===== src/rtl/mem_arb_pkg.sv =====
// Shared types and constants for the memory port arbiter: FSM states,
// owner encoding, line-alignment mask helper and default geometry.
// Latency: n/a (declarations only). Backpressure: n/a.
package mem_arb_pkg;

  localparam int unsigned DEF_MEM_LAT    = 4;
  localparam int unsigned DEF_LINE_WORDS = 4;

  typedef enum logic [1:0] {
    IDLE = 2'd0,
    BEAT = 2'd1,
    DONE = 2'd2
  } state_t;

  typedef enum logic {
    OWN_I = 1'b0,
    OWN_D = 1'b1
  } owner_t;

  // Mask that clears the byte-offset-within-line bits of an address.
  function automatic logic [31:0] line_mask(input int unsigned line_words);
    return ~((32'(line_words) << 2) - 32'd1);
  endfunction

endpackage


===== src/rtl/mem_port_arbiter_if.sv =====
// Bundle of requester-side (I/D line fill) and memory-side signals.
// Latency: n/a (wiring only). Backpressure: requesters hold *_req until *_ack.
// Modports: slave = arbiter view, master = requesters + memory view.
interface mem_port_arbiter_if #(
  parameter int unsigned LINE_WORDS = 4
);
  localparam int unsigned BW = (LINE_WORDS > 1) ? $clog2(LINE_WORDS) : 1;

  logic          ic_req;
  logic [31:0]   ic_addr;
  logic          ic_rvalid;
  logic          ic_ack;
  logic          dc_req;
  logic          dc_we;
  logic [31:0]   dc_addr;
  logic [31:0]   dc_wdata;
  logic          dc_rvalid;
  logic          dc_ack;
  logic [31:0]   rdata;
  logic [BW-1:0] beat_idx;
  logic          busy;
  logic          mem_en;
  logic          mem_we;
  logic [31:0]   mem_addr;
  logic [31:0]   mem_wdata;
  logic [31:0]   mem_rdata;

  modport slave (
    input  ic_req, ic_addr, dc_req, dc_we, dc_addr, dc_wdata, mem_rdata,
    output ic_rvalid, ic_ack, dc_rvalid, dc_ack, rdata, beat_idx, busy,
           mem_en, mem_we, mem_addr, mem_wdata
  );

  modport master (
    output ic_req, ic_addr, dc_req, dc_we, dc_addr, dc_wdata, mem_rdata,
    input  ic_rvalid, ic_ack, dc_rvalid, dc_ack, rdata, beat_idx, busy,
           mem_en, mem_we, mem_addr, mem_wdata
  );

endinterface


===== src/rtl/mem_arb_pick.sv =====
// Combinational winner selection between I-side and D-side line requests.
// Latency: 0 cycles. Backpressure: none; the parent only samples it in IDLE.
// Ports: ic_req/dc_req in, last_grant in (owner of previous grant), grant_vld/grant_own out.
// Build option MEM_ARB_ROUND_ROBIN_EN: defined = round-robin on ties, undefined = D side has fixed priority.
module mem_arb_pick
  import mem_arb_pkg::*;
(
  input  logic   ic_req,
  input  logic   dc_req,
  input  owner_t last_grant,
  output logic   grant_vld,
  output owner_t grant_own
);

  assign grant_vld = ic_req | dc_req;

`ifdef MEM_ARB_ROUND_ROBIN_EN
  // A lone requester always wins; on a tie the side not granted last wins.
  always_comb begin
    grant_own = dc_req ? OWN_D : OWN_I;
    if (ic_req && dc_req) begin
      grant_own = (last_grant == OWN_D) ? OWN_I : OWN_D;
    end
  end
`else
  logic unused_last_grant;
  assign unused_last_grant = (last_grant == OWN_D);
  assign grant_own = dc_req ? OWN_D : OWN_I;
`endif

endmodule


===== src/rtl/mem_port_arbiter.sv =====
// Arbitrates the single-port main memory between I-side and D-side line transfers, one beat at a time.
// Latency: grant in IDLE at T -> mem_en at T+1, beat k rvalid at T+1+(k+1)*MEM_LAT, ack at T+1+LINE_WORDS*MEM_LAT.
// Backpressure: one transfer at a time; requesters stall by holding *_req until their one-cycle *_ack.
// Ports: clock, reset (async active-low), bus (mem_port_arbiter_if.slave: requester and memory signals).
// Tie policy selected by MEM_ARB_ROUND_ROBIN_EN inside mem_arb_pick.
module mem_port_arbiter
  import mem_arb_pkg::*;
#(
  parameter int unsigned MEM_LAT    = DEF_MEM_LAT,
  parameter int unsigned LINE_WORDS = DEF_LINE_WORDS
) (
  input  logic clock,
  input  logic reset,
  mem_port_arbiter_if.slave bus
);

  localparam int unsigned   BW        = (LINE_WORDS > 1) ? $clog2(LINE_WORDS) : 1;
  localparam int unsigned   CW        = (MEM_LAT > 1) ? $clog2(MEM_LAT) : 1;
  localparam logic [BW-1:0] LAST_BEAT = BW'(LINE_WORDS - 1);
  localparam logic [CW-1:0] LAT_LOAD  = CW'(MEM_LAT - 1);
  localparam logic [31:0]   MASK      = line_mask(LINE_WORDS);

  state_t        state_q, state_d;
  owner_t        owner_q;
  owner_t        last_grant_q;
  logic          we_q;
  logic [31:0]   base_q;
  logic [BW-1:0] beat_q;
  logic [CW-1:0] lat_q;
  logic          ic_rvalid_q, dc_rvalid_q;
  logic [31:0]   rdata_q;

  logic          grant_vld;
  owner_t        grant_own;
  logic          beat_end;
  logic          last_beat;

  mem_arb_pick u_pick (
    .ic_req     (bus.ic_req),
    .dc_req     (bus.dc_req),
    .last_grant (last_grant_q),
    .grant_vld  (grant_vld),
    .grant_own  (grant_own)
  );

  assign beat_end  = (lat_q == '0);
  assign last_beat = (beat_q == LAST_BEAT);

  always_ff @(posedge clock or negedge reset) begin
    if (!reset) state_q <= IDLE;
    else        state_q <= state_d;
  end

  always_comb begin
    state_d       = state_q;
    bus.mem_en    = 1'b0;
    bus.mem_we    = 1'b0;
    bus.mem_addr  = '0;
    bus.mem_wdata = '0;
    bus.ic_ack    = 1'b0;
    bus.dc_ack    = 1'b0;
    unique case (state_q)
      IDLE: if (grant_vld) state_d = BEAT;
      BEAT: begin
        bus.mem_en    = 1'b1;
        bus.mem_we    = we_q;
        // base_q has its offset bits cleared, so OR-ing the beat offset cannot carry.
        bus.mem_addr  = base_q | (32'(beat_q) << 2);
        bus.mem_wdata = we_q ? bus.dc_wdata : '0;
        if (beat_end && last_beat) state_d = DONE;
      end
      DONE: begin
        bus.ic_ack = (owner_q == OWN_I);
        bus.dc_ack = (owner_q == OWN_D);
        state_d    = IDLE;
      end
      default: state_d = IDLE;
    endcase
  end

  always_ff @(posedge clock or negedge reset) begin
    if (!reset) begin
      owner_q      <= OWN_I;
      last_grant_q <= OWN_I;
      we_q         <= 1'b0;
      base_q       <= '0;
      beat_q       <= '0;
      lat_q        <= '0;
      ic_rvalid_q  <= 1'b0;
      dc_rvalid_q  <= 1'b0;
      rdata_q      <= '0;
    end else begin
      ic_rvalid_q <= 1'b0;
      dc_rvalid_q <= 1'b0;
      case (state_q)
        IDLE: begin
          if (grant_vld) begin
            owner_q      <= grant_own;
            last_grant_q <= grant_own;
            we_q         <= (grant_own == OWN_D) && bus.dc_we;
            base_q       <= ((grant_own == OWN_D) ? bus.dc_addr : bus.ic_addr) & MASK;
            beat_q       <= '0;
            lat_q        <= LAT_LOAD;
          end
        end
        BEAT: begin
          if (beat_end) begin
            // Memory data is only valid in the last cycle of the beat.
            if (!we_q) begin
              rdata_q     <= bus.mem_rdata;
              ic_rvalid_q <= (owner_q == OWN_I);
              dc_rvalid_q <= (owner_q == OWN_D);
            end
            if (!last_beat) begin
              beat_q <= beat_q + BW'(1);
              lat_q  <= LAT_LOAD;
            end
          end else begin
            lat_q <= lat_q - CW'(1);
          end
        end
        default: ;
      endcase
    end
  end

  assign bus.ic_rvalid = ic_rvalid_q;
  assign bus.dc_rvalid = dc_rvalid_q;
  assign bus.rdata     = rdata_q;
  assign bus.beat_idx  = beat_q;
  assign bus.busy      = (state_q != IDLE);

endmodule


===== src/flat_wrapper.sv =====
// flat-port wrapper written by rule: the top's interface ports become plain ports
module mem_port_arbiter_flat import mem_arb_pkg::*;
#(
  parameter int unsigned MEM_LAT    = DEF_MEM_LAT,
  parameter int unsigned LINE_WORDS = DEF_LINE_WORDS
)
  (clock, reset, bus_ic_req, bus_ic_addr, bus_dc_req, bus_dc_we, bus_dc_addr, bus_dc_wdata, bus_mem_rdata, bus_ic_rvalid, bus_ic_ack, bus_dc_rvalid, bus_dc_ack, bus_rdata, bus_beat_idx, bus_busy, bus_mem_en, bus_mem_we, bus_mem_addr, bus_mem_wdata);
  mem_port_arbiter_if #(.LINE_WORDS(LINE_WORDS)) bus_i ();
  input  logic clock;
  input  logic reset;
  input wire logic [$bits(bus_i.ic_req)-1:0] bus_ic_req;
  input wire logic [$bits(bus_i.ic_addr)-1:0] bus_ic_addr;
  input wire logic [$bits(bus_i.dc_req)-1:0] bus_dc_req;
  input wire logic [$bits(bus_i.dc_we)-1:0] bus_dc_we;
  input wire logic [$bits(bus_i.dc_addr)-1:0] bus_dc_addr;
  input wire logic [$bits(bus_i.dc_wdata)-1:0] bus_dc_wdata;
  input wire logic [$bits(bus_i.mem_rdata)-1:0] bus_mem_rdata;
  output wire logic [$bits(bus_i.ic_rvalid)-1:0] bus_ic_rvalid;
  output wire logic [$bits(bus_i.ic_ack)-1:0] bus_ic_ack;
  output wire logic [$bits(bus_i.dc_rvalid)-1:0] bus_dc_rvalid;
  output wire logic [$bits(bus_i.dc_ack)-1:0] bus_dc_ack;
  output wire logic [$bits(bus_i.rdata)-1:0] bus_rdata;
  output wire logic [$bits(bus_i.beat_idx)-1:0] bus_beat_idx;
  output wire logic [$bits(bus_i.busy)-1:0] bus_busy;
  output wire logic [$bits(bus_i.mem_en)-1:0] bus_mem_en;
  output wire logic [$bits(bus_i.mem_we)-1:0] bus_mem_we;
  output wire logic [$bits(bus_i.mem_addr)-1:0] bus_mem_addr;
  output wire logic [$bits(bus_i.mem_wdata)-1:0] bus_mem_wdata;
  assign bus_i.ic_req = bus_ic_req;
  assign bus_i.ic_addr = bus_ic_addr;
  assign bus_i.dc_req = bus_dc_req;
  assign bus_i.dc_we = bus_dc_we;
  assign bus_i.dc_addr = bus_dc_addr;
  assign bus_i.dc_wdata = bus_dc_wdata;
  assign bus_i.mem_rdata = bus_mem_rdata;
  assign bus_ic_rvalid = bus_i.ic_rvalid;
  assign bus_ic_ack = bus_i.ic_ack;
  assign bus_dc_rvalid = bus_i.dc_rvalid;
  assign bus_dc_ack = bus_i.dc_ack;
  assign bus_rdata = bus_i.rdata;
  assign bus_beat_idx = bus_i.beat_idx;
  assign bus_busy = bus_i.busy;
  assign bus_mem_en = bus_i.mem_en;
  assign bus_mem_we = bus_i.mem_we;
  assign bus_mem_addr = bus_i.mem_addr;
  assign bus_mem_wdata = bus_i.mem_wdata;
  mem_port_arbiter #(.MEM_LAT(MEM_LAT), .LINE_WORDS(LINE_WORDS)) u_core (.clock(clock), .reset(reset), .bus(bus_i));
endmodule

===== config.mk =====
export PLATFORM = ihp-sg13g2
export DESIGN_NAME = mem_port_arbiter_flat
export DESIGN_NICKNAME = d
export VERILOG_FILES = /design/src/rtl/mem_arb_pkg.sv /design/src/rtl/mem_port_arbiter_if.sv /design/src/rtl/mem_arb_pick.sv /design/src/rtl/mem_port_arbiter.sv /design/src/flat_wrapper.sv
export SDC_FILE = /design/constraint.sdc
export NUM_CORES = 1
export LEC_CHECK = 0
export BUFFER_PORTS_ARGS = -buffer_cell sg13g2_buf_1
export CORE_ASPECT_RATIO = 0.8
export CORE_UTILIZATION = 35
export CTS_CLUSTER_DIAMETER = 100
export DETAILED_ROUTE_END_ITERATION = 8
export GPL_TIMING_DRIVEN = 0
export PLACE_DENSITY_LB_ADDON = 0.1
export REMOVE_ABC_BUFFERS = 1
export SETUP_SLACK_MARGIN = 0.5
export SKIP_LAST_GASP = 1
export SLEW_MARGIN = 30
export SYNTH_ARGS = -nofsm -noshare
export SYNTH_HDL_FRONTEND = slang
export SYNTH_SLANG_ARGS = --single-unit

===== constraint.sdc =====
create_clock -name clock -period 1 [get_ports clock]
set_input_delay 0.05 -clock clock [delete_from_list [all_inputs] [get_ports clock]]
set_output_delay 0.05 -clock clock [all_outputs]
set_load 0.01 [all_outputs]

# Word level (Yosys, flattened, before mapping)
# Cells that the tools add are included.
[word_totals]
ff_bits = 70
input_bits = 133
output_inout_bits = 105
[op_classes]
n_addsub = 2
eq_ne = 8
muxes = 26
bitwise = 4
reduce_logical = 11
[op_table]
columns = ["cell", "count"]
rows = [
  ["two-way mux 32 bit", 4],
  ["OR 32 x 4 -> 32 bit", 1],
  ["two-way mux 2 bit", 8],
  ["case mux 2 bit (2 select lines)", 3],
  ["two-way mux 1 bit", 11],
  ["!= test 2 x 1 -> 1 bit, second input constant", 3],
  ["AND reduction 3 bit", 2],
  ["== test 2 bit, second input constant", 2],
  ["logical NOT 2 bit", 2],
  ["AND reduction 2 bit", 2],
  ["AND reduction 4 bit", 1],
  ["nonzero test 2 bit", 2],
  ["!= test 3 bit, second input constant", 1],
  ["adder 2 x 1 -> 2 bit, second input constant", 1],
  ["== test 2 x 1 -> 1 bit, second input constant", 1],
  ["logical AND 1 bit", 2],
  ["!= test 2 bit, second input constant", 1],
  ["inverter 1 bit", 2],
  ["subtractor 2 x 1 -> 2 bit, second input constant", 1],
  ["OR 1 bit", 1],
]

# Depth between registers and ports, before layout
# Gate-level depths: netlist (run 1).
[logic_depth]
ltp_word = 4
depth_mapped = 5
mapped_depth_nobuf = 4

# Hierarchy
# From an unflattened synthesis (run 1), not the netlist that was laid out.
[hier_totals]
hier_cells = 278
area_unflattened_um2 = 6303.2
[by_module_without_submodules]
columns = ["module", "instances", "cells_each", "area_per_inst_um2"]
rows = [
  ["mem_port_arbiter", 1, 276, 6286.8],
  ["mem_arb_pick", 1, 2, 16.3],
]

# Worst setup path after synthesis (run 1)
# Ideal clock, no wire load.
[synth_path]
path_kind = "reg-to-reg"
startpoint = "reg u_core.state_q[1]"
endpoint = "reg u_core.rdata_q[0] (netlist: u_core.bus.rdata[0])"
setup_ns = 0.122
arrival_ns = 0.819
required_ns = 0.878
path_slack_ns = 0.059
stages_incl_launch_ff = 6
path_cell_list = "dfrbpq_1 > nand2b_2 > nor4_2 > buf_8 > buf_16 > mux2_1"
[synth_between]
elab_chain_cells = 2
[synth_lines]
columns = ["element", "line_no", "text"]
rows = [
  ["start, declared", "mem_port_arbiter.sv:23", "state_t state_q, state_d;"],
  ["start signal, assigned", "mem_port_arbiter.sv:51", "else state_q <= state_d;"],
  ["== test 2 x 1 -> 1 bit", "mem_port_arbiter.sv:95", "case (state_q)"],
  ["AND reduction 3 bit (no source line)", "n/a", ""],
  ["end signal, assigned", "mem_port_arbiter.sv:110", "rdata_q <= bus.mem_rdata;"],
  ["end, declared", "mem_port_arbiter.sv:31", "logic [31:0] rdata_q;"],
]
# No other way between the ends.
# A chain may end at the register's enable or synchronous reset.

# Worst setup path after layout (run 1)
[layout_path]
startpoint = "reg u_core.state_q[1]"
endpoint = "out bus_mem_wdata[6]"
[layout_between]
elab_chain_cells = 2
[layout_lines]
columns = ["element", "line_no", "text"]
rows = [
  ["== test 2 x 1 -> 1 bit", "mem_port_arbiter.sv:62", "unique case (state_q)"],
  ["two-way mux 32 bit", "mem_port_arbiter.sv:62", ""],
  ["end, declared", "flat_wrapper.sv:28", "output wire logic [$bits(bus_i.mem_wdata)-1:0] bus_mem_wdata;"],
]
# No other way between the ends.

==> flow_summary.json, run 1 <==
{
  "outcome": "finished, violations left",
  "violations": "fanout limit, setup timing",
  "grt_antenna_before_repair": 0,
  "fmax_mhz": 878,
  "max_stage_delay_ns": 0.18,
  "syn2layout_area_growth_pct": 80.8,
  "post_drt_wl_per_cell_um": 26.6,
  "whs_ns": 0.0356,
  "instances_no_fill": 674,
  "cts_made_buffers": 17,
  "setup_viol": 116,
  "max_slew_margin_pct": 90.3,
  "num_rows": 31,
  "drc_errors": 0,
  "path_cells": "nand2b_2 > nor2_2 > buf_8 > buf_16 > and2_1 > buf_2",
  "cts_root_buf": "buf_8",
  "fp.dieW_um": 185,
  "numPortBuffers": 227,
  "initial_core_util_pct": 35.9,
  "fin_ws_ns": -0.139,
  "htreeDepth": 4,
  "grt_pass1_wl_mm": 25.4,
  "post-dp-hpwl_mm": 12.9,
  "finClkSkew_ns": 0.00972,
  "yosysMostFrequentCell": "mux2_1",
  "path_class": "register to output port",
  "rsz0062_at_grt": "yes",
  "drtPass1Iterations": 4,
  "first_iter_violations": 91,
  "crit_buf_inv": 3,
  "io_pins": 238,
  "num_tap_cells": 0,
  "grt_start_max_net_pins": 17,
  "slew_viol_final": 0,
  "yosys_register_bits": 70,
  "fanout_violations": 1,
  "period_needed_ns": 1.14,
  "dp_cells": 525,
  "slowest_stage": "dfrbpq_2",
  "critPathTopFamily": "simple AND/OR/NAND/NOR gates",
  "cts.sinks": 70,
  "worstHoldPathType": "input pin to register",
  "drive_gt1_share_pct": 28.0,
  "ir_drop_uv": 13800,
  "cp-end-kind": "output port",
  "ys_seq_area_share_pct": 54.6,
  "core-area_um2": 17500,
  "final_antenna_net_count": 0,
  "place.gp.congestion": 0.624,
  "tns_ns": -9.41,
  "nNetsFinal": 799,
  "vias": 3225,
  "grt_pass1_vias": 3579,
  "final.period_utilization_pct": 114,
  "power_density_nw_per_um2": 1560,
  "grt_remaining_overflow": 0,
  "synth_top_cell_area_share_pct": 54.6,
  "detail_route.wirelength_mm": 17.9,
  "ys_types": 25,
  "synth_warnings": 1,
  "cts_max_path_buffers": 2,
  "required_ns": 0.95,
  "tightestPinTransition_ns": 0.244,
  "p_leak_nw": 513,
  "yosys.area.top_type": "dfrbpq_1",
  "avgSynthCellArea_um2": 22.4,
  "timing_hold_violations_final": 0,
  "antennaDiodeCount": 0,
  "viasPerCell": 4.78,
  "grt_usage_pct": 7.99,
  "synth_area_um2": 6280,
  "postSynthCellCount": 280,
  "synth_commonest_cells": "mux2_1 (88), dfrbpq_1 (70), and2_1 (63)",
  "final_util_pct": 64.9,
  "wl_metal2_mm": 10.0,
  "synth.area.top_cells": "dfrbpq_1 (55%), mux2_1 (25%), and2_1 (9.1%), buf_16 (2.2%), buf_8 (1.5%)",
  "cts_tree": "done",
  "wl_metal4_um": 194,
  "synth_flop_cell": "dfrbpq_1",
  "fillCellCount": 834,
  "clk_pin_slew_worst_paths_ns": 0.03,
  "arrival_ns": 1.09,
  "start_kind": "register",
  "die_area_um2": 28600,
  "die_h_um": 155,
  "wl_metal3_mm": 7.70,
  "cp_max_fo": 8,
  "clkLatencyLatePin_ns": 0.30,
  "max_cap_violations": 0,
  "pre_cts_slack_ns": -0.644
}
metal layers:
metal	share of wire, %	GRT usage (%)
Metal5	0	0
Metal4	1.1	0
Metal3	43	13.2
Metal2	56	19.4
registers in the layout, indices dropped and copies added (netlist names):
signal	flops
u_core.bus.rdata	32
u_core.owner_q	1
u_core.state_q	2
u_core.bus.beat_idx	2
u_core.bus.ic_rvalid	1
u_core.base_q	28
u_core.we_q	1
u_core.lat_q	2
u_core.bus.dc_rvalid	1
worst register-to-register path, stage delays in order, from the launching register on:
cell,delay [ns]
dfrbpq_2,0.18
nand2b_2,0.14
nor4_2,0.12
buf_2,0.15
buf_2,0.10
buf_8,0.09
buf_16,0.07
mux2_1,0.16
layout make-up:
cell class              count  area (µm²)  share of cell area [%]
multi-input cells         181        2510                    22.1
inverters                   9        63.5                   0.559
tie cells                   2        14.5                   0.128
flip-flops and latches     70        3450                    30.4
clock inverters            10        54.4                   0.479
repair buffers            385        4510                    39.7
clock buffers              17         749                    6.60
power breakdown:
part,switching (mW),total [mW],internal [mW]
registers,0.479,6.27,5.79
clock network,1.01,3.43,2.42
logic,2.82,7.98,5.16
total,4.31,17.7,13.4
what timing repair did:
action,4_1_cts,5_1_grt
setup buffers,48,17
hold buffers,34,23
pin swaps,20,9
resized for setup,142,89
setup endpoints to repair,203,179
hold endpoints to repair,34,13
placed cells by master, fill, tap and decap left out, types with 4 or more instances in the layout:
cell,n
nand3_1,4
dfrbpq_2,13
mux2_1,88
nor2_2,4
o21ai_1,4
inv_1,17
buf_8,32
and2_1,62
dlygate4sd3_1,57
dfrbpq_1,57
buf_16,29
buf_2,101
buf_1,181
final timing paths:
kind / slack (ns) / depth (start not counted) / end / startpoint
setup reg to reg: -0.12 / 7 / u_core.bus.rdata[7] / u_core.state_q[1]
hold reg to reg: 0.29 / 1 / u_core.bus.dc_rvalid / u_core.owner_q
max in group asynchronous: 0.56 / 4 / u_core.base_q[4] / reset
setup / recovery: -0.14 / 6 / bus_mem_wdata[6] / u_core.state_q[1]
min in group asynchronous: 0.20 / 3 / u_core.base_q[13] / reset
hold / removal: 0.04 / 3 / u_core.base_q[5] / bus_dc_addr[5]
cell families after synthesis:
group / after synthesis / synth area share [%]
simple gates: 83 / 12.3
mux: 88 / 25.4
other cells: 1 / 0.116
flops: 70 / 54.6
buf+inv: 28 / 5.89
compound gates: 10 / 1.70
metrics by stage:
stage,total power [mW],area [µm²]
after floorplan,9.01,5970
after global placement,10.8,7620
after detailed placement,10.9,7880
after CTS,16.1,10200
after global routing,18.6,11400
final,17.7,11400
(Power assumes the default switching activity.)
==> inputs of run 2 (changes only) <==
BUFFER_PORTS_ARGS = default   (was -buffer_cell sg13g2_buf_1)
CORE_UTILIZATION = 55   (was 35)
DONT_BUFFER_PORTS = 1   (was default)
==> run 2 against run 1 <==
- the flow finishes with violations (hold timing, fanout limit, setup timing)
- critical path type is now register to register
- utilization rose by 19 points
- clock skew fell by 0.0065 ns
- sequential share of layout area rose by 8.1 points
- global-route usage rose by 2.5 points
- critical endpoint is now u_core.base_q[11]
==> flow_summary.json, run 2 (same netlist as run 1, synthesis figures left out) <==
{
  "cts_hold_buf": 90,
  "dp_cells": 283,
  "power_density_nw_per_um2": 1560,
  "grt_start_max_net_pins": 71,
  "syn2layout_area_growth_pct": 44.5,
  "fin_ws_ns": -0.153,
  "post-dp-hpwl_mm": 10.3,
  "clk_pin_slew_worst_paths_ns": 0.03,
  "p_seq_share_pct": 47.2,
  "drive_gt1_share_pct": 37.8,
  "r2r.worst_path.cells": 10,
  "timing_hold_violations_final": 100,
  "cts.sinks": 70,
  "ir_drop_uv": 18800,
  "place.gp.congestion": 0.735,
  "io_pins": 238,
  "switching_power_mw": 3.59,
  "final_antenna_net_count": 0,
  "arrival_ns": 1.36,
  "endpoint": "u_core.base_q[11]",
  "antennaDiodeCount": 0,
  "clkLatencyLatePin_ns": 0.33,
  "fp.dieW_um": 154,
  "switching_share_pct": 25.4,
  "post_drt_wl_per_cell_um": 38.3,
  "vias": 2530,
  "core-area_um2": 10800,
  "tns_ns": -12.70,
  "cts_tree": "done",
  "final_common_cell": "dlygate4sd3_1",
  "numPortBuffers": 0,
  "cts_max_path_buffers": 2,
  "die_h_um": 131,
  "grt_pass1_vias": 2793,
  "r2r_start": "u_core.state_q[1]",
  "num_rows": 24,
  "initial_core_util_pct": 58.2,
  "instances_no_fill": 429,
  "nNetsFinal": 554,
  "timing.rr.end": "u_core.base_q[11]",
  "viasPerCell": 5.90,
  "required_ns": 1.21,
  "drc_errors": 0,
  "p_leak_nw": 228,
  "start_kind": "register",
  "htreeDepth": 4,
  "cts_made_buffers": 17,
  "crit_start": "u_core.state_q[1]",
  "grt_antenna_before_repair": 0,
  "num_tap_cells": 0,
  "grt_pass1_wl_mm": 22.9,
  "outcome": "finished, violations left",
  "finClkSkew_ns": 0.00319,
  "clkPwrFrac_pct": 14.2,
  "drtPass1Iterations": 4,
  "period_needed_ns": 1.15,
  "final_cell_mix": "dlygate4sd3_1 (90), mux2_1 (88), and2_2 (61)",
  "worstHoldPathType": "input pin to async pin",
  "largest_reg_flops": 32,
  "internal_power_mw": 10.6,
  "fanout_violations": 1,
  "setup_viol": 123,
  "die_area_um2": 20200,
  "grt_remaining_overflow": 0,
  "max_cap_violations": 0,
  "whs_ns": -0.180,
  "final.period_utilization_pct": 115,
  "first_iter_violations": 126,
  "max_slew_margin_pct": 92.5,
  "rrSetupSlack_ns": -0.15,
  "cts_root_buf": "buf_4",
  "fmax_mhz": 868,
  "grt_usage_pct": 10.5,
  "violations": "hold timing, fanout limit, setup timing",
  "combPwrFrac_pct": 38.6,
  "cp-end-kind": "register",
  "path_class": "register to register",
  "cp_max_fo": 8,
  "tightestPinTransition_ns": 0.189,
  "rsz0062_at_grt": "yes",
  "slew_viol_final": 0,
  "detail_route.wirelength_mm": 16.5
}
-- run 2: cell types whose count changed in the layout (fill, tap and decap cells not counted), moves of 2 or more --
cell / before / now
buf_1: 181 / 16
buf_2: 101 / 7
and2_1: 62 / 2
and2_2: 1 / 61
dlygate4sd3_1: 57 / 90
dfrbpq_1: 57 / 32
dfrbpq_2: 13 / 38
buf_16: 29 / 8
inv_2: 1 / 3
-- run 2: routing by layer --
metal / global-route usage [%] / wire [µm]
Metal4: 0 / 131
Metal3: 16.6 / 7340
Metal5: 0 / 0
Metal2: 26.5 / 8980
-- run 2: area by class of cell --
| cell class | instances | area [µm²] |
|---|---|---|
| repair buffers | 140 | 2440 |
| clock inverters | 10 | 54.4 |
| inverters | 9 | 54.4 |
| tie cells | 2 | 14.5 |
| clock buffers | 17 | 392 |
| flip-flops and latches | 70 | 3500 |
| multi-input cells | 181 | 2620 |
| fillers | 304 | 1730 |
-- run 2: stage by stage --
step | util (%) | worst slack (ns) | cell area (µm²) | power [mW]
floorplan | - | -0.879 | 5970 | 9.01
finish | 84.0 | -0.153 | 9070 | 14.2
global route | 84.0 | -0.198 | 9070 | 14.8
CTS | 81.5 | -0.152 | 8800 | 13.7
global placement | 55.3 | -1.36 | 5970 | 9.80
detailed placement | 56.7 | -0.401 | 6120 | 9.90
-- run 2: critical path, stage by stage (launching register included) --
cell and delay [ns]:
dfrbpq_2 0.18, buf_1 0.08, buf_8 0.08, buf_2 0.07
nor2_2 0.05, and2_2 0.11, buf_2 0.08, buf_8 0.07
buf_8 0.07, buf_16 0.07, mux2_1 0.16
-- run 2: power groups by stage --
stage	Combinational (mW)	Sequential, mW	Clock, mW
after detailed placement	3.35	6.55	0
final	5.46	6.68	2.01
after global placement	3.27	6.53	0
after CTS	4.97	6.67	2.02
after global routing	5.79	6.81	2.16
after floorplan	2.72	6.28	0
-- run 2: how the worst min path moves through the flow --
stage | startpoint | to | cells after the start
3_5_place_dp | bus_dc_we | u_core.we_q | 2
4_1_cts | bus_dc_req | u_core.we_q | 2
2_1_floorplan | reset | u_core.base_q[10] | 0
5_1_grt | bus_dc_req | u_core.we_q | 2
6_report | reset | u_core.base_q[31] | 0
3_3_place_gp | bus_dc_we | u_core.we_q | 2
-- run 2: what timing repair did --
action	in CTS	in global routing
setup buffers	17	12
gates resized for setup	159	23
pin swaps	31	19
endpoints found under the setup margin	173	173
endpoints found under the hold margin	133	97
gates cloned	0	0
==> inputs of run 3 (changes only) <==
ABC_AREA = 1   (was default)
CELL_PAD_IN_SITES_DETAIL_PLACEMENT = 1   (was default)
CELL_PAD_IN_SITES_GLOBAL_PLACEMENT = 2   (was default)
CORE_UTILIZATION = 32   (was 55)
==> run 3 against run 2 <==
- the run still ends with hold timing, fanout limit, setup timing unresolved
- maximum frequency decreased by 7.4%
- clock power increased by 70%
- critical path type is now register to output port
- area after synthesis increased by 4.0%
- hold slack improved by 0.038 ns
- clock skew increased by 0.0023 ns
- utilization decreased by 32 points
==> flow_summary.json, run 3 <==
{
  "arrival_ns": 1.20,
  "use_metal4_pct": 0,
  "avgSynthCellArea_um2": 14.5,
  "totalPowerFinal_mw": 16.2,
  "cts_max_path_buffers": 2,
  "finClkSkew_ns": 0.00549,
  "max_stage_delay_ns": 0.20,
  "yosys.area.top_type": "dfrbpq_1",
  "grt_busiest_layer": "Metal2",
  "slowest_stage": "nor2_2",
  "tns_ns": -14.37,
  "grt_remaining_overflow": 0,
  "seqCellArea_um2": 3500,
  "vias": 3339,
  "start_kind": "register",
  "core-area_um2": 19900,
  "cts_hold_buf": 90,
  "final_antenna_net_count": 0,
  "r2r_start": "u_core.state_q[1]",
  "ir_drop_uv": 17700,
  "rrSetupSlack_ns": -0.22,
  "fanout_violations": 1,
  "period_needed_ns": 1.25,
  "die_area_um2": 31700,
  "timing_hold_violations_final": 70,
  "initial_core_util_pct": 32.9,
  "clk_pin_slew_worst_paths_ns": 0.03,
  "place.gp.congestion": 0.658,
  "required_ns": 0.95,
  "path_class": "register to output port",
  "drtPass1Iterations": 4,
  "viasPerCell": 5.36,
  "htreeDepth": 4,
  "grt_usage_pct": 7.94,
  "cts_tree": "done",
  "cp_max_fo": 5,
  "nNetsFinal": 748,
  "synth_area_um2": 6530,
  "use_metal3_pct": 12.8,
  "final_cell_mix": "o21ai_1 (90), dlygate4sd3_1 (90), inv_1 (79)",
  "io_pins": 238,
  "ys_seq_area_share_pct": 52.5,
  "postSynthCellCount": 450,
  "violations": "hold timing, fanout limit, setup timing",
  "cts_root_buf": "buf_8",
  "dp_cells": 463,
  "cp-end-kind": "output port",
  "fillCellCount": 1264,
  "synth_commonest_cells": "o21ai_1 (90), inv_1 (74), dfrbpq_1 (70)",
  "post-dp-hpwl_mm": 12.6,
  "setup_viol": 95,
  "switching_power_mw": 4.56,
  "antennaDiodeCount": 0,
  "stdcell_area_um2": 10400,
  "grt_pass1_wl_mm": 28.1,
  "synth.area.top_cells": "dfrbpq_1 (53%), o21ai_1 (12%), nand2_1 (7.1%), inv_1 (6.2%), nor2b_1 (4.6%)",
  "use_metal2_pct": 19.9,
  "ys_types": 18,
  "cts_made_buffers": 17,
  "post_drt_wl_per_cell_um": 30.7,
  "syn2layout_area_growth_pct": 59.3,
  "slew_viol_final": 0,
  "fin_ws_ns": -0.245,
  "clkLatencyLatePin_ns": 0.29,
  "combPwrFrac_pct": 38.5,
  "p_leak_nw": 654,
  "cts.sinks": 70,
  "grt_start_max_net_pins": 71,
  "max_cap_violations": 0,
  "r2r.worst_path.cells": 13,
  "detail_route.wirelength_mm": 19.1,
  "outcome": "finished, violations left",
  "grt_pass1_vias": 3745,
  "whs_ns": -0.142,
  "die_h_um": 163,
  "num_rows": 33,
  "path_cells": "inv_4 > nand2_2 > buf_8 > buf_16 > nor2_2 > inv_4 > buf_8 > nor2b_2",
  "yosys_register_bits": 70,
  "fmax_mhz": 803,
  "yosysMostFrequentCell": "o21ai_1",
  "first_iter_violations": 123,
  "final.period_utilization_pct": 125,
  "synth_top_cell_area_share_pct": 52.5,
  "crit_buf_inv": 5,
  "power_density_nw_per_um2": 1550,
  "drc_errors": 0,
  "timing.rr.end": "u_core.bus.beat_idx[0]",
  "largest_reg_flops": 32,
  "worstHoldPathType": "input pin to async pin",
  "switching_share_pct": 28.2,
  "placed_cell_area_um2": 6490,
  "synth_flop_cell": "dfrbpq_1",
  "rsz0062_at_grt": "yes",
  "tightestPinTransition_ns": 0.245,
  "clkPwrFrac_pct": 21.2,
  "grt_antenna_before_repair": 0,
  "max_slew_margin_pct": 90.2,
  "num_tap_cells": 0,
  "multi_input_comb_area_um2": 2640,
  "critPathTopFamily": "buffers and inverters",
  "synth_warnings": 1,
  "p_seq_share_pct": 40.4,
  "internal_power_mw": 11.6,
  "drive_gt1_share_pct": 32.7,
  "fp.dieW_um": 195,
  "numPortBuffers": 0,
  "instances_no_fill": 623
}
[run 3: changes by cell type in the layout (fill, tap and decap cells not counted), sizes merged, moves of 26 or more]
cell / delta
and2: -63
inv: +67
mux2: -88
nand2b: +26
o21ai: +86
nor2: +32
buf: +32
nand2: +75
nor2b: +33
[run 3: timing repair]
action | CTS | global route
setup buffers | 38 | 4
cloned | 1 | 0
resized for setup | 154 | 88
hold endpoints to repair | 131 | 49
setup endpoints to repair | 173 | 173
pin swaps | 9 | 23
[run 3: layout make-up]
class / count / share of cell area, %
clock buffers: 17 / 7.20
tie cells: 2 / 0.140
clock inverters: 10 / 0.523
multi-input cells: 276 / 25.3
inverters: 75 / 4.17
flip-flops and latches: 70 / 33.6
repair buffers: 172 / 28.9
repair inverters: 1 / 0.105
[run 3: worst max-delay path by stage]
| stage | from | end | slack (ns) | cells past startpoint |
|---|---|---|---|---|
| 2_1_floorplan | bus_dc_req | u_core.bus.beat_idx[0] | -0.82 | 7 |
| 3_3_place_gp | bus_dc_req | u_core.bus.beat_idx[0] | -1.50 | 7 |
| 3_5_place_dp | u_core.state_q[1] | bus_mem_wdata[16] | -0.57 | 7 |
| 4_1_cts | u_core.state_q[1] | bus_mem_wdata[10] | -0.24 | 8 |
| 5_1_grt | u_core.state_q[1] | bus_mem_wdata[21] | -0.34 | 8 |
| 6_report | u_core.state_q[1] | bus_mem_wdata[12] | -0.25 | 8 |
[run 3: power groups by stage]
stage / logic, mW / registers [mW] / clock network [mW]
after floorplan: 2.24 / 6.22 / 0
after global placement: 2.92 / 6.45 / 0
after detailed placement: 3.13 / 6.46 / 0
after CTS: 5.43 / 6.43 / 3.50
after global routing: 6.77 / 6.65 / 3.60
final: 6.21 / 6.52 / 3.42
[run 3: worst reg2reg max path, stage delays in order, from the launching register on]
cell,delay (ns)
dfrbpq_2,0.19
buf_2,0.08
buf_8,0.07
nor2_2,0.15
nand2_2,0.09
buf_1,0.09
buf_1,0.06
buf_1,0.06
buf_1,0.06
buf_1,0.07
nand2_2,0.04
nand2_1,0.05
nand2_1,0.04
nand2_1,0.05
[run 3: metrics by stage]
step / utilization [%] / setup slack (ns)
final: 52.3 / -0.245
after global routing: 52.3 / -0.335
after CTS: 50.0 / -0.239
after detailed placement: 32.7 / -0.575
after global placement: 31.2 / -1.50
after floorplan: - / -0.823
[run 3: layer usage]
| metal | wire, µm | part of all wire, % |
|---|---|---|
| Metal4 | 47 | 0.25 |
| Metal2 | 10600 | 55 |
| Metal3 | 8530 | 45 |
| Metal5 | 0 | 0 |
[run 3: logic make-up after synthesis]
group	synth area share, %
flip-flops	52.5
AND/OR/NAND/NOR	22.9
other	0.111
AO/OA/AOI/OAI	13.1
buffers and inverters	11.4
